==> config.mk <==
export PLATFORM = asap7
export DESIGN_NAME = spi_word_slave
export DESIGN_NICKNAME = d
export VERILOG_FILES = /design/src/rtl/spi_pkg.sv /design/src/rtl/sync2.sv /design/src/rtl/spi_word_slave.sv
export SDC_FILE = /design/constraint.sdc
export NUM_CORES = 1
export LEC_CHECK = 0
export BUFFER_PORTS_ARGS = -buffer_cell BUFx2_ASAP7_75t_R
export CAP_MARGIN = 20
export CORE_MARGIN = 1
export CORE_UTILIZATION = 50
export CORNER = WC
export DETAILED_ROUTE_END_ITERATION = 10
export HOLD_SLACK_MARGIN = 8.0
export PLACE_DENSITY = 0.71
export SYNTH_ARGS = -nofsm -noshare
export SYNTH_HDL_FRONTEND = slang
export SYNTH_SLANG_ARGS = --single-unit
==> constraint.sdc <==
# times in ps, capacitances in fF
create_clock -name clk -period 550 [get_ports clk]
set_input_delay 82.5 -clock clk [delete_from_list [all_inputs] [get_ports clk]]
set_output_delay 82.5 -clock clk [all_outputs]
set_load 1 [all_outputs]
==> src/rtl/spi_pkg.sv <==
// Shared SPI slave types: FSM state encoding and SPI mode bit encodings.
// Latency: none, declarations only.
// Backpressure: none, declarations only.
package spi_pkg;

    typedef enum logic [1:0] {
        ST_IDLE  = 2'd0,
        ST_LOAD  = 2'd1,
        ST_SHIFT = 2'd2
    } spi_state_t;

    // CPOL: level of SCLK while the bus is idle
    localparam logic CPOL_IDLE_LOW  = 1'b0;
    localparam logic CPOL_IDLE_HIGH = 1'b1;

    // CPHA: which SCLK edge of each bit period samples the data
    localparam logic CPHA_SAMPLE_LEAD  = 1'b0;
    localparam logic CPHA_SAMPLE_TRAIL = 1'b1;

endpackage

==> src/rtl/sync2.sv <==
// Two-flop synchroniser for one asynchronous input into the clk domain.
// Latency: 2 clk from pin change to q.
// Backpressure: none, free-running.
module sync2 #(
    parameter logic RST_VAL = 1'b0
) (
    input  logic clk,
    input  logic rst_n,
    input  logic d,
    output logic q
);

    logic meta_q;
    logic sync_q;

    // Two back-to-back flops; reset to the input's idle level so no false edge appears
    always_ff @(posedge clk or negedge rst_n) begin
        if (!rst_n) begin
            meta_q <= RST_VAL;
            sync_q <= RST_VAL;
        end else begin
            meta_q <= d;
            sync_q <= meta_q;
        end
    end

    assign q = sync_q;

endmodule

==> src/rtl/spi_word_slave.sv <==
// SPI slave moving WIDTH-bit words: shifts tx words out on miso, assembles rx words from mosi.
// Latency: 3 clk from pin to internal edge event; rx_valid 1 clk after the final sample edge is seen.
// Backpressure: tx_ready low while the one-word holding register is full; rx side never stalls.
module spi_word_slave
    import spi_pkg::*;
#(
    parameter int WIDTH     = 16,
    parameter bit CPOL      = 1'b0,
    parameter bit CPHA      = 1'b0,
    parameter bit MSB_FIRST = 1'b1
) (
    input  logic             clk,
    input  logic             rst_n,
    input  logic             sclk,
    input  logic             cs_n,
    input  logic             mosi,
    output logic             miso,
    output logic             miso_oe,
    input  logic [WIDTH-1:0] tx_data,
    input  logic             tx_valid,
    output logic             tx_ready,
    output logic [WIDTH-1:0] rx_data,
    output logic             rx_valid,
    output logic             frame_err
);

    localparam int            CW       = $clog2(WIDTH) + 1;
    localparam logic [CW-1:0] CNT_LAST = CW'(WIDTH - 1);

    logic sclk_s, cs_s, mosi_s;

    sync2 #(.RST_VAL(CPOL)) u_sync_sclk (.clk(clk), .rst_n(rst_n), .d(sclk), .q(sclk_s));
    sync2 #(.RST_VAL(1'b1)) u_sync_cs   (.clk(clk), .rst_n(rst_n), .d(cs_n), .q(cs_s));
    sync2 #(.RST_VAL(1'b0)) u_sync_mosi (.clk(clk), .rst_n(rst_n), .d(mosi), .q(mosi_s));

    spi_state_t       state_q, state_d;
    logic [CW-1:0]    cnt_q, cnt_d;
    logic [WIDTH-1:0] rx_sh_q, rx_sh_d;
    logic [WIDTH-1:0] tx_sh_q, tx_sh_d;
    logic [WIDTH-1:0] hold_q, hold_d;
    logic [WIDTH-1:0] rx_data_q, rx_data_d;
    logic             hold_full_q, hold_full_d;
    logic             rx_valid_q, rx_valid_d;
    logic             frame_err_q, frame_err_d;
    logic             sclk_prev_q, sclk_prev_d;
    logic             cs_prev_q, cs_prev_d;
    logic [1:0]       init_q, init_d;
    logic             armed_q, armed_d;

    logic             settled;
    logic             sclk_rise, sclk_fall, lead_edge, trail_edge;
    logic             sample_edge, shift_edge, cs_fall;
    logic             consume;
    logic [WIDTH-1:0] rx_word, tx_shifted, load_word, reload_word;

    // Edges are found by comparing the synchronised level with a third stage.
    // SCLK activity while deselected never reaches the shift logic.
    assign sclk_rise   = sclk_s & ~sclk_prev_q;
    assign sclk_fall   = ~sclk_s & sclk_prev_q;
    assign lead_edge   = (CPOL == CPOL_IDLE_HIGH) ? sclk_fall : sclk_rise;
    assign trail_edge  = (CPOL == CPOL_IDLE_HIGH) ? sclk_rise : sclk_fall;
    assign sample_edge = ~cs_s & ((CPHA == CPHA_SAMPLE_LEAD) ? lead_edge : trail_edge);
    assign shift_edge  = ~cs_s & ((CPHA == CPHA_SAMPLE_LEAD) ? trail_edge : lead_edge);
    assign cs_fall     = ~cs_s & cs_prev_q;

    // The synchronisers carry reset values for a few clocks after reset; chip select
    // must be seen genuinely high once before a falling edge may open a frame, so a
    // master that held cs_n low across reset has to deselect first.
    assign settled = (init_q == 2'd3);

    // Word assembly, tx shift and the word chosen for a load (holding word or echo)
    always_comb begin
        if (MSB_FIRST) begin
            rx_word    = {rx_sh_q[WIDTH-2:0], mosi_s};
            tx_shifted = {tx_sh_q[WIDTH-2:0], 1'b0};
        end else begin
            rx_word    = {mosi_s, rx_sh_q[WIDTH-1:1]};
            tx_shifted = {1'b0, tx_sh_q[WIDTH-1:1]};
        end
        load_word   = hold_full_q ? hold_q : ~rx_data_q;
        reload_word = hold_full_q ? hold_q : ~rx_word;
    end

    // Next-state: FSM, bit counter, shift registers, holding register and pulses
    always_comb begin
        state_d     = state_q;
        cnt_d       = cnt_q;
        rx_sh_d     = rx_sh_q;
        tx_sh_d     = tx_sh_q;
        hold_d      = hold_q;
        hold_full_d = hold_full_q;
        rx_data_d   = rx_data_q;
        rx_valid_d  = 1'b0;
        frame_err_d = 1'b0;
        consume     = 1'b0;
        sclk_prev_d = sclk_s;
        cs_prev_d   = cs_s;
        init_d      = settled ? init_q : init_q + 2'd1;
        armed_d     = armed_q | (settled & cs_s);

        case (state_q)
            ST_IDLE: begin
                cnt_d = '0;
                if (cs_fall && armed_q) begin
                    state_d = ST_LOAD;
                end
            end
            ST_LOAD: begin
                state_d = ST_SHIFT;
                cnt_d   = '0;
                rx_sh_d = '0;
                tx_sh_d = load_word;
                consume = hold_full_q;
            end
            ST_SHIFT: begin
                if (sample_edge) begin
                    if (cnt_q == CNT_LAST) begin
                        cnt_d      = '0;
                        rx_sh_d    = '0;
                        rx_data_d  = rx_word;
                        rx_valid_d = 1'b1;
                        tx_sh_d    = reload_word;
                        consume    = hold_full_q;
                    end else begin
                        cnt_d   = cnt_q + CW'(1);
                        rx_sh_d = rx_word;
                    end
                end else if (shift_edge && (cnt_q != '0)) begin
                    // A shift edge before the first sample of a word would skip the
                    // bit just presented (first edge for CPHA=1, the edge right after
                    // a reload for CPHA=0), so only shift once a bit has been sampled.
                    tx_sh_d = tx_shifted;
                end
            end
            default: begin
                state_d = ST_IDLE;
            end
        endcase

        // Deselect ends the frame from any state; a partial word is dropped
        if (cs_s) begin
            state_d = ST_IDLE;
            cnt_d   = '0;
            rx_sh_d = '0;
            if ((state_q != ST_IDLE) && (cnt_q != '0)) begin
                frame_err_d = 1'b1;
            end
        end

        // Consumption is applied first so a same-cycle offer is never lost
        if (consume) begin
            hold_full_d = 1'b0;
        end
        if (tx_valid && !hold_full_q) begin
            hold_d      = tx_data;
            hold_full_d = 1'b1;
        end
    end

    // State register
    always_ff @(posedge clk or negedge rst_n) begin
        if (!rst_n) begin
            state_q     <= ST_IDLE;
            cnt_q       <= '0;
            rx_sh_q     <= '0;
            tx_sh_q     <= '0;
            hold_q      <= '0;
            hold_full_q <= 1'b0;
            rx_data_q   <= '0;
            rx_valid_q  <= 1'b0;
            frame_err_q <= 1'b0;
            sclk_prev_q <= CPOL;
            cs_prev_q   <= 1'b1;
            init_q      <= 2'd0;
            armed_q     <= 1'b0;
        end else begin
            state_q     <= state_d;
            cnt_q       <= cnt_d;
            rx_sh_q     <= rx_sh_d;
            tx_sh_q     <= tx_sh_d;
            hold_q      <= hold_d;
            hold_full_q <= hold_full_d;
            rx_data_q   <= rx_data_d;
            rx_valid_q  <= rx_valid_d;
            frame_err_q <= frame_err_d;
            sclk_prev_q <= sclk_prev_d;
            cs_prev_q   <= cs_prev_d;
            init_q      <= init_d;
            armed_q     <= armed_d;
        end
    end

    // miso shows the word being loaded during LOAD so the first bit is early
    always_comb begin
        miso = 1'b0;
        case (state_q)
            ST_LOAD:  miso = MSB_FIRST ? load_word[WIDTH-1] : load_word[0];
            ST_SHIFT: miso = MSB_FIRST ? tx_sh_q[WIDTH-1] : tx_sh_q[0];
            default:  miso = 1'b0;
        endcase
    end

    assign miso_oe   = (state_q != ST_IDLE);
    assign tx_ready  = ~hold_full_q;
    assign rx_data   = rx_data_q;
    assign rx_valid  = rx_valid_q;
    assign frame_err = frame_err_q;

endmodule
Word-level counts from Yosys, hierarchy flattened
Index checks and enable logic that the tools add are counted.
{ "word_totals": {"regBits": 84, "inputBits": 22, "output_inout_bits": 21} }
{ "op_classes": {"n_addsub": 2, "eq_ne": 9, "n_mux": 28, "n_bitwise": 13, "n_reduce_logical": 18} }
{ "ops": {"columns": ["cell", "n"], "rows": [
  ["$mux W16", 5],
  ["$mux W15", 3],
  ["$not A16 Y16", 2],
  ["$pmux W16 S2", 1],
  ["$pmux W15 S2", 1],
  ["$mux W5", 3],
  ["$pmux W5 S2", 1],
  ["$mux W1", 9],
  ["$and A1 B1 Y1", 6],
  ["$ne A3 B2 Y1 const B", 2],
  ["$ne A3 B3 Y1 const B", 2],
  ["$pmux W2 S3", 1],
  ["$reduce_and A2 Y1", 3],
  ["$reduce_and A3 Y1", 2],
  ["$reduce_bool A2 Y1", 3],
  ["$reduce_bool A3 Y1", 2],
  ["$add A5 B1 Y5 const B", 1],
  ["$eq A5 B4 Y1 const B", 1],
  ["$reduce_bool A5 Y1", 1],
  ["$eq A2 B2 Y1 const B", 2],
  ["$logic_and A1 B1 Y1", 4],
  ["$mux W2", 2],
  ["$not A1 Y1", 4],
  ["$pmux W1 S2", 2],
  ["7 further kinds", 7]
]} }

Longest topological paths before layout
Gate-level depths: netlist of run 1.
{ "logic_depth": {"ltp_word": 7, "ltp_mapped": 7, "ltp_nobuf": 6} }

Modules after synthesis
A second synthesis of run 1 with hierarchy kept.
{ "unflattened": {"hier_cells": 375, "hier_area_um2": 58.364} }
{ "modules_own_cells": {"columns": ["module", "instances", "cells_per_inst", "area_per_inst_um2", "seq_area_each_um2"], "rows": [
  ["spi_word_slave", 1, 360, 55.521, 29.568],
  ["sync2", 3, 5, 0.948, 0.758]
]} }

Least setup slack after synthesis of run 1
Ideal clock, no wire load.
{ "synth_path": {"path_kind": "reg2reg", "from": "register state_q[1]", "to": "register tx_sh_q[10]", "setup_time_ps": 34.0, "arrival_time_ps": 402.5, "required_ps": 516.0, "setup_slack_ps": 113.6, "stages_incl_launch_ff": 8, "path_buffers": 2, "synth_period_minus_slack_ps": 436.4, "path_cell_list": "DFFASRHQNx1 -> INVx2 -> AND2x2 -> OA211x2 -> BUFx6f -> NOR2x2 -> BUFx3 -> OA21x2"} }
{ "synth_between": {"elab_chain_len": 3, "word_cells_on_any_way": 7, "classes_between": "eq/ne (4); mux (1); reduce/logical (2)"} }
{ "synth_rtl": {"columns": ["item", "line", "rtl"], "rows": [
  ["start, declared", "spi_word_slave.sv:36", "spi_state_t state_q, state_d;"],
  ["start signal, assigned", "spi_word_slave.sv:177", "state_q <= state_d;"],
  ["$eq A2 B2 Y1 / $eq A2 B1 Y1 (equally long branches)", "spi_word_slave.sv:101", "case (state_q)"],
  ["$ne A3 B3 Y1 (no line) / $reduce_bool A2 Y1 (equally long branches)", null, null],
  ["$reduce_and A3 Y1 (no line)", null, null],
  ["end signal, assigned", "spi_word_slave.sv:180", "tx_sh_q <= tx_sh_d;"],
  ["end, declared", "spi_word_slave.sv:39", "logic [WIDTH-1:0] tx_sh_q, tx_sh_d;"]
]} }
Parallel ways exist; a longest one is shown, timed or not.
A chain may end at the register's enable or synchronous reset.

Final worst setup path of run 1
{ "layout_path": {"from": "register state_q[1]", "to": "output miso"} }
{ "layout_between": {"elab_chain_len": 2, "word_cells_on_any_way": 3, "classes_between": "eq/ne (2); mux (1)"} }
{ "layout_rtl": {"columns": ["item", "line", "rtl"], "rows": [
  ["$eq A2 B2 Y1 / $eq A2 B1 Y1 (equally long branches)", "spi_word_slave.sv:196", "case (state_q)"],
  ["$pmux W1 S2 (*)", "spi_word_slave.sv:196", null],
  ["end, declared", "spi_word_slave.sv:17", "output logic miso,"]
]} }
Mark *: on every way between the ends. The rest lies on a longest branch, timed or not.

==> metrics.txt, run 1 <==
status=finished, final reports clean; share of async-settable or async-resettable flops after synthesis=100.0%; largest vdd supply drop=3296 µV; buffers added on ports=42; Slew Limit Headroom=19.73%; number of nets in the final layout=567; post-synth top area share=50.54%; aggregate routed wire length=1212 µm; Total Die Area=174.9 µm²; unrepaired setup endpoints after global routing=no; drt first-iter violations=116; via count of the first global-routing pass=3916; clk slew on worst S/H paths=38 ps; clock network latency to the later pin of the worst-skew pair=94 ps; remaining design rule violation count=0; global-route wire length before repair=1965 µm; remaining antenna violation count=0; sequential area share after synthesis=50.54%; reported leakage power=648.8 nW; minimum clock period=525.1 ps; mean cell area of the mapped netlist=0.1522 µm²; global-route usage over all layers=8.635%; master of the slowest instance on the critical path=DFFASRHQNx1; PD cells=5787 mW/mm²; cell count after synthesis=414; total power consumption of the routed design=0.4239 mW; routed vias/inst=6.851; standard-cell rows=41; count of maximum capacitance violations=0; highest net fanout along the worst path=26; total inserted antenna cells=0; pin count of the biggest net entering global routing=66; Netlist Area Pre-Place=63.00 µm²; slowest cell delay on critical path=126 ps; layout cell share with drive strength beyond 1=29.27%; number of optimization iterations in the first detailed-route pass=3; Horiz. Die Dim=13.22 µm; final RePlAce weighted congestion=0.5406; Fmax=1.905 GHz; cells along the critical path=INVx2, NAND2x1, BUFx3, OAI22x1, BUFx2; synthesis-to-layout area growth=16.27%; Crit path arrival time=443 ps; setup tns final=0 ps; Cell variety after synth=31; core footprint=123.7 µm²; transition time at the pin with the least slew margin=256.9 ps; maximum clock path buffer count=2; Final Setup Violations=0; # H-tree levels=3; number of clock sinks=84; Chip Height=13.22 µm; cell count after placement=606; Final Cycle Share=95.47%; Worst Hold Slack=13.84 ps; type of the worst setup path=reg2out; TritonCTS clock tree=done; Top FF cell, synth=DFFASRHQNx1; Initial Utilization=50.91%; half-perimeter wire length of the detailed placement result=859.2 µm; nature of the critical path endpoint=output port; Routed wire per std cell=1.918 µm; top post-synthesis cells by area=DFFASRHQNx1 51%, NAND2x1 7.8%, OA21x2 5.3%; CTS Buf Count=9; Hold Vio Cnt, Final=0; count of state elements after synthesis=84; Vias=4330; HP Class=in2reg; non-filler cells in the finished layout=632; count of final max-slew check failures=0; biggest area consumer among synthesized cells=DFFASRHQNx1; total congestion overflow=0; largest clock skew in the final design=6.523 ps; total number of yosys warnings=1; number of I/O pins=43; startpoint type of the worst setup path=register; critical path data required time=468 ps; Clk Tree Root Cell=BUFx4
[cell type report]
cell class | count | area [µm²]
clock buffers | 11 | 1.166
clock inverters | 5 | 0.4374
fillers | 647 | 50.49
inverters | 53 | 2.377
multi-input cells | 250 | 26.65
flip-flops and latches | 84 | 31.84
well taps | 82 | 2.391
tie cells | 84 | 3.674
repair buffers | 63 | 4.709
[repair_timing]
item,4_1_cts,5_1_grt
resized for setup,1,0
hold buffers,5,5
endpoints found under the hold margin,3,5
setup endpoints to repair,1,0
setup buffers,0,0
[layer usage]
layer	routed length, µm	share of wire, %	GRT usage (%)
M3	590	49	16.74
M2	468	39	21.08
M4	112	9.2	2.159
M5	41	3.4	2.797
M6	0	0	0
M7	0	0	0
[state kept, by name, summed over array words and instances (netlist names), 2 cells and up]
register and flops:
cnt_q 5, hold_q 16, init_q 2, rx_data 16, rx_sh_q 15, state_q 2
tx_sh_q 16
[per-stage QoR]
stage / utilization [%] / instance area [µm²] / worst slack (ps)
6_report: 59.20 / 73.25 / 24.94
5_1_grt: 59.20 / 73.25 / 4.302
4_1_cts: 58.90 / 72.89 / 25.92
3_5_place_dp: 57.30 / 70.90 / 64.49
3_3_place_gp: 57.30 / 70.90 / 74.45
2_1_floorplan: - / 66.63 / 113.6
[final timing paths]
kind | slack, ps | end | depth (start not counted) | start
worst max-delay path | 25 | miso | 5 | state_q[1]
worst min-delay path | 14 | hold_q[10] | 2 | tx_data[10]
worst max register to register | 56 | rx_data[11] | 6 | state_q[1]
worst min register to register | 67 | u_sync_mosi.q | 1 | u_sync_mosi.meta_q
max in group asynchronous | 348 | tx_sh_q[1] | 2 | rst_n
min in group asynchronous | 29 | rx_sh_q[8] | 1 | rst_n
[logic make-up after synthesis]
kind of cell / count (synthesis) / share of synthesized area [%]
xor+xnor: 2 / 0.5091
flops: 84 / 50.54
buf+inv: 79 / 7.082
compound gates: 120 / 22.68
simple gates: 128 / 19.12
other cells: 1 / 0.06943
[worst max-delay path: cells and delay by family (launching register included)]
kind	cells	cell delay, ps
and+or+nand+nor	1	33
buffers and inverters	3	146
AOI/OAI and AO/OA	1	35
DFF	1	126
[cell usage after synthesis (all sizes together), types with 3 or more instances]
cell type,number
OR3,6
INV,53
AOI211,12
OR2,13
BUF,26
OA211,17
AO21,35
AO31,5
OR4,11
NOR2,19
OA21,33
DFFASRHQN,84
OAI22,16
AND5,12
AND3,3
AND2,6
NAND2,56
[placed cells by master, fill, tap and decap left out, types with 13 or more instances in the layout]
master,instances
NAND2x1,56
AO21x1,34
OR2x2,13
OA211x2,17
OA21x2,33
BUFx2,59
OAI22x1,16
DFFASRHQNx1,84
INVx1,50
TIEHIx1,84
NOR2x1,18
[power by group]
part	internal (mW)	switching, mW
Combinational	0.0891	0.0791
Clock	0.0330	0.0489
Sequential	0.148	0.0252
Total	0.270	0.153
No activity file was read; power rests on OpenSTA's default activity.
==> run 2, diff against run 1 <==
- SYNTH_HIERARCHICAL: not set -> 1
- SYNTH_MINIMUM_KEEP_SIZE: not set -> 0
==> run 2 against run 1 <==
Flip-flop and latch count did not move. Critical endpoint unchanged. Fmax rose by 1.6%. Count of clock-buffer cells in the layout rose by 3. Via count fell by 8.1%. Combinational power fell by 17%. Total power fell by 4.9%. Clock power rose by 18%. Critical path depth did not move. Routed wire length fell by 11%. Final cell count fell by 7.6%. Worst hold slack improved by 0.95 ps.
==> metrics.txt, run 2 <==
clock network latency to the later pin of the worst-skew pair=93 ps (was 94 ps); Final Cycle Share=93.95% (was 95.47%); number of cells on the worst hold path=2 (unchanged); buffers added on ports=42 (unchanged); Crit path arrival time=434 ps (was 443 ps); cell count after synthesis=375 (was 414); CTS Buf Count=9 (unchanged); cells along the critical path=INVx1, NAND2x1, OAI21x1, OAI22x1, BUFx2 (was INVx2, NAND2x1, BUFx3, OAI22x1, BUFx2); number of nets in the final layout=523 (was 567); wire length on M4=116 µm (was 112 µm); number of clock sinks=84 (unchanged); Clk Tree Root Cell=BUFx4 (unchanged); pin count of the biggest net entering global routing=67 (was 66); TritonCTS clock tree=done (unchanged); via count of the first global-routing pass=3535 (was 3916); global-route wire length before repair=1750 µm (was 1965 µm); length of routed wiring on M2=429 µm (was 468 µm); total number of yosys warnings=35 (was 1); multi-input combinational cell area=21.04 µm² (was 26.65 µm²); WL M3=502 µm (was 590 µm); remaining antenna violation count=0 (unchanged); post-CTS setup repair buffer count=0 (unchanged); number of optimization iterations in the first detailed-route pass=4 (was 3); most frequent cell after synthesis=DFFASRHQNx1 (unchanged); Final Setup Violations=0 (unchanged); nature of the critical path endpoint=output port (unchanged); Initial Utilization=51.58% (was 50.91%); status=finished, final reports clean (unchanged); transition time at the pin with the least slew margin=246.6 ps (was 256.9 ps); non-filler cells in the finished layout=584 (was 632); post-route cell area=68.12 µm² (was 73.25 µm²); Routed wire per std cell=1.837 µm (was 1.918 µm); largest vdd supply drop=3847 µV (was 3296 µV); largest clock skew in the final design=5.792 ps (was 6.523 ps); Vias=3981 (was 4330); Horiz. Die Dim=12.80 µm (was 13.22 µm); RR Endpoint=tx_sh_q[7] (was rx_data[11]); Fmax=1.935 GHz (was 1.905 GHz); routed vias/inst=6.817 (was 6.851); area after detailed placement=65.62 µm² (was 70.90 µm²); biggest area consumer among synthesized cells=DFFASRHQNx1 (unchanged); Top FF cell, synth=DFFASRHQNx1 (unchanged); total inserted antenna cells=0 (unchanged); Chip Height=12.80 µm (was 13.22 µm); Crit Reg-Reg Startpoint=state_q[1] (unchanged); master of the slowest instance on the critical path=DFFASRHQNx1 (unchanged); drt first-iter violations=147 (was 116); Worst Hold Slack=14.80 ps (was 13.84 ps); share of async-settable or async-resettable flops after synthesis=100.0% (unchanged); count of maximum capacitance violations=0 (unchanged); Hold Vio Cnt, Final=0 (unchanged); highest net fanout along the worst path=16 (was 26); standard-cell rows=39 (was 41); flop2flop setup slack=62 ps (was 56 ps); synthesis-to-layout area growth=16.71% (was 16.27%); Cell variety after synth=31 (unchanged); post-synth top area share=54.56% (was 50.54%); clk slew on worst S/H paths=37 ps (was 38 ps); Critical Path Stages=5 (unchanged); startpoint type of the worst setup path=register (unchanged); HP Class=in2reg (unchanged); mean cell area of the mapped netlist=0.1556 µm² (was 0.1522 µm²); core footprint=113.2 µm² (was 123.7 µm²); aggregate routed wire length=1073 µm (was 1212 µm); unrepaired setup endpoints after global routing=no (unchanged); type of the worst setup path=reg2out (unchanged); Total Die Area=163.9 µm² (was 174.9 µm²); Netlist Area Pre-Place=58.36 µm² (was 63.00 µm²); final RePlAce weighted congestion=0.5417 (was 0.5406); total congestion overflow=0 (unchanged); cells on worst reg2reg path=6 (unchanged); number of fill cells=608 (was 647); Slew Limit Headroom=22.93% (was 19.73%); # H-tree levels=3 (unchanged); cell family with the largest share of critical-path delay=buffers and inverters (unchanged); critical path data required time=468 ps (about the same); Crit path buffers/inverters=2 (was 3); layout cell share with drive strength beyond 1=26.88% (was 29.27%); sequential area share after synthesis=54.56% (was 50.54%); count of state elements after synthesis=84 (unchanged); global-route usage over all layers=8.291% (was 8.635%); setup tns final=0 ps (unchanged); endpoint of the worst hold-timing path=hold_q[6] (was hold_q[10]); number of I/O pins=43 (unchanged); most used cells in the layout excluding fill and tap cells=84 x DFFASRHQNx1, 84 x TIEHIx1, 55 x BUFx2 (was 84 x DFFASRHQNx1, 84 x TIEHIx1, 59 x BUFx2); combined flip-flop and latch cell area=31.84 µm² (unchanged); maximum clock path buffer count=2 (unchanged); top post-synthesis cells by area=DFFASRHQNx1 55%, NAND2x1 6.9%, OA21x2 6.1% (was DFFASRHQNx1 51%, NAND2x1 7.8%, OA21x2 5.3%); slowest cell delay on critical path=92 ps (was 126 ps); half-perimeter wire length of the detailed placement result=752.5 µm (was 859.2 µm); PD cells=5921 mW/mm² (was 5787 mW/mm²); Commonest cells post-synth=84 x DFFASRHQNx1, 54 x INVx1, 46 x NAND2x1 (was 84 x DFFASRHQNx1, 56 x NAND2x1, 51 x INVx1); remaining design rule violation count=0 (unchanged); cell count after placement=562 (was 606); count of final max-slew check failures=0 (unchanged); Hold Crit Start=tx_data[6] (was tx_data[10]); minimum clock period=516.7 ps (was 525.1 ps); reported leakage power=606.9 nW (was 648.8 nW)
## run 2: per-stage QoR
step	util [%]	worst slack, ps	power [mW]
final	60.20	33.28	0.4033
after floorplan	-	123.8	0.2910
after global routing	60.20	12.02	0.4186
after detailed placement	58.00	75.91	0.3082
after CTS	59.95	18.25	0.4029
after global placement	58.00	82.00	0.3067
## run 2: final cells by class
| cell class | count | area share (%) |
|---|---|---|
| Clock inverter | 2 | 0.2140 |
| Inverter | 62 | 4.281 |
| Multi-Input combinational cell | 201 | 30.89 |
| Tie cell | 84 | 5.394 |
| Tap cell | 78 | 3.339 |
| Timing Repair Buffer | 59 | 6.421 |
| Sequential cell | 84 | 46.75 |
| Clock buffer | 14 | 2.718 |
## run 2: logic make-up (layout without fill, tap and decap cells)
kind of cell / after synthesis / after routing / synth area share [%]
flops: 84 / 84 / 54.56
simple gates: 90 / 90 / 13.71
other cells: 4 / 84 / 0.2998
xor+xnor: 2 / 2 / 0.5496
compound gates: 109 / 109 / 21.68
buf+inv: 86 / 137 / 9.193
## run 2: timing repair
item	CTS	global route
setup endpoints to repair	0	1
gates resized for setup	0	1
endpoints found under the hold margin	3	3
hold buffers	3	3
## run 2: power breakdown
| group | internal [mW] | leakage [nW] | switching (mW) | total (mW) |
|---|---|---|---|---|
| registers | 0.149 | 184 | 0.0176 | 0.167 |
| logic | 0.0707 | 387 | 0.0685 | 0.140 |
| clock network | 0.0504 | 35.4 | 0.0464 | 0.0969 |
| total | 0.270 | 607 | 0.133 | 0.403 |
## run 2: worst max-delay path by stage
| stage | start | endpoint | slack [ps] |
|---|---|---|---|
| after floorplan | cnt_q[0] | tx_sh_q[10] | 124 |
| after global placement | state_q[1] | tx_sh_q[7] | 82 |
| after detailed placement | state_q[1] | tx_sh_q[3] | 76 |
| after CTS | state_q[1] | miso | 18 |
| after global routing | hold_full_q | miso | 12 |
| final | hold_full_q | miso | 33 |
## run 2: worst reg2reg max path: cells and delay by family, from the launching register on
family / cells / stage delay, ps
AND/OR/NAND/NOR: 1 / 54
AO/OA/AOI/OAI: 3 / 180
flip-flops: 1 / 132
buffers and inverters: 2 / 95
## run 2: layer usage
layer | vias to the layer above | global-route usage [%] | share of wire [%]
M7 | - | 0 | 0
M6 | 0 | 0 | 0
M5 | 0 | 2.032 | 2.2
M4 | 35 | 2.575 | 11
M3 | 240 | 14.94 | 47
M2 | 2277 | 21.57 | 40
M1 | 1429 | - | -
==> run 3, diff against run 2 <==
- clock period: 550 -> 545 ps (I/O delays scaled with it)
==> run 3 against run 2 <==
Worst hold slack lost 1.4 ps. Total power is 1.8% lower. Via count down 2.9%. Sequential share of layout area grew 0.15 points. Highest routed layer unchanged. Largest power group unchanged. Critical path depth increased by 1.
==> metrics.txt, run 3 (same netlist as run 2, synthesis figures left out) <==
status=finished, final reports clean (unchanged); Vias=3864 (was 3981); core footprint=113.2 µm² (unchanged); half-perimeter wire length of the detailed placement result=759.6 µm (was 752.5 µm); number of nets in the final layout=523 (unchanged); unrepaired setup endpoints after global routing=no (unchanged); aggregate routed wire length=1068 µm (was 1073 µm); Initial Utilization=51.58% (unchanged); global-route usage over all layers=8.124% (was 8.291%); non-filler cells in the finished layout=584 (unchanged); type of the worst setup path=reg2reg (was reg2out); layout cell share with drive strength beyond 1=26.88% (unchanged); count of maximum capacitance violations=0 (unchanged); Clk Tree Root Cell=BUFx4 (unchanged); Top Metal Used=M5 (unchanged); most used cells in the layout excluding fill and tap cells=84 x DFFASRHQNx1, 84 x TIEHIx1, 55 x BUFx2 (unchanged); pin count of the biggest net entering global routing=67 (unchanged); highest net fanout along the worst path=11 (was 16); endpoint of the worst hold-timing path=hold_q[10] (was hold_q[6]); Hold Crit Start=tx_data[10] (was tx_data[6]); WL M3=512 µm (was 502 µm); remaining antenna violation count=0 (unchanged); global-route wire length before repair=1720 µm (was 1750 µm); Horiz. Die Dim=12.80 µm (unchanged); number of I/O pins=43 (unchanged); Hold Vio Cnt, Final=0 (unchanged); post-CTS setup repair buffer count=0 (unchanged); startpoint type of the worst setup path=register (unchanged); Routed wire per std cell=1.829 µm (was 1.837 µm); clk slew on worst S/H paths=40 ps (was 37 ps); Final Setup Violations=0 (unchanged); buffers added on ports=42 (unchanged); nature of the critical path endpoint=register (was output port); largest clock skew in the final design=7.060 ps (was 5.792 ps); drt first-iter violations=121 (was 147); clock network latency to the later pin of the worst-skew pair=93 ps (about the same); setup tns final=0 ps (unchanged); synthesis-to-layout area growth=16.34% (was 16.71%); transition time at the pin with the least slew margin=255.9 ps (was 246.6 ps); critical path data required time=608 ps (was 468 ps); # H-tree levels=3 (unchanged); cell count after placement=560 (was 562); Chip Height=12.80 µm (unchanged); post-placement worst setup slack=73.78 ps (was 75.91 ps); Total Die Area=163.9 µm² (unchanged); RR Endpoint=tx_sh_q[12] (was tx_sh_q[7]); wire length on M4=85 µm (was 116 µm); minimum clock period=490.3 ps; total congestion overflow=0 (unchanged); Final Cycle Share=89.97%; reported leakage power=603.4 nW (was 606.9 nW); maximum clock path buffer count=2 (unchanged); number of clock sinks=84 (unchanged); cells on worst reg2reg path=6 (unchanged); routed vias/inst=6.616 (was 6.817); via count of the first global-routing pass=3547 (was 3535); standard-cell rows=39 (unchanged); Crit path arrival time=554 ps (was 434 ps); HP Class=in2reg (unchanged); count of final max-slew check failures=0 (unchanged); Slew Limit Headroom=20.04% (was 22.93%); final RePlAce weighted congestion=0.5339 (was 0.5417); length of routed wiring on M2=436 µm (was 429 µm); CTS Buf Count=9 (unchanged); Crit Reg-Reg Startpoint=state_q[1] (unchanged); startpoint of the worst setup timing path=state_q[1] (was hold_full_q); largest vdd supply drop=2901 µV (was 3847 µV); total inserted antenna cells=0 (unchanged); PD cells=5835 mW/mm² (was 5921 mW/mm²); number of optimization iterations in the first detailed-route pass=4 (unchanged); number of cells on the worst hold path=2 (unchanged); TritonCTS clock tree=done (unchanged); final core utilization=60.01% (was 60.20%); remaining design rule violation count=0 (unchanged); worst setup margin=54.68 ps (was 33.28 ps); flop2flop setup slack=55 ps (was 62 ps); Fmax=2.039 GHz
run 3: cell count changes in the layout (fill, tap and decap cells not counted), sizes merged:
| cell | delta |
|---|---|
| BUF | -3 |
| INV | +3 |
run 3: worst max path at each step:
stage	slack, ps	cells past startpoint	endpoint
final	55	6	tx_sh_q[12]
after global routing	45	6	tx_sh_q[12]
after CTS	16	4	miso
after detailed placement	74	6	tx_sh_q[8]
after global placement	81	6	tx_sh_q[9]
after floorplan	119	7	tx_sh_q[10]
run 3: cell type report:
cell class                 count  area (µm²)
timing repair buffer          59       4.432
clock inverter                 5      0.3937
tie                           84       3.674
inverter                      62       2.916
multi-input combinational    201       21.04
clock buffer                  11       1.327
tap                           78       2.274
sequential                    84       31.84
fill                         603       45.26
run 3: metal layers:
layer  up-vias  track usage, %
M1        1429               -
M2        2167           20.39
M3         227           15.04
M4          41           2.016
M5           0           2.834
M6           0               0
M7           -               0
run 3: power by group:
| part | internal [mW] | switching [mW] |
|---|---|---|
| clock | 0.0386 | 0.0485 |
| combinational | 0.0711 | 0.0688 |
| sequential | 0.150 | 0.0183 |
| total | 0.260 | 0.136 |
run 3: critical path, cell delays in order, from the launching register on:
cell and delay (ps):
DFFASRHQNx1 133, INVx2 35, OA211x2 88, BUFx2 58
NOR2x1 54, AO221x1 59, OA21x2 32
run 3: stage by stage:
step                      hold slack (ps)  power, mW  cell area, µm²
after detailed placement            75.07     0.3104           65.54
after CTS                           8.110     0.3961           67.48
after global routing                8.152     0.4110           67.90
final                               13.36     0.3962           67.90
after global placement              74.51     0.3085           65.54
after floorplan                     38.91     0.2937           61.86
run 3: what timing repair did:
| item | CTS | global route |
|---|---|---|
| hold buffers | 3 | 5 |
| endpoints found under the setup margin | 0 | 1 |
| resized for setup | 0 | 1 |
| endpoints found under the hold margin | 3 | 5 |
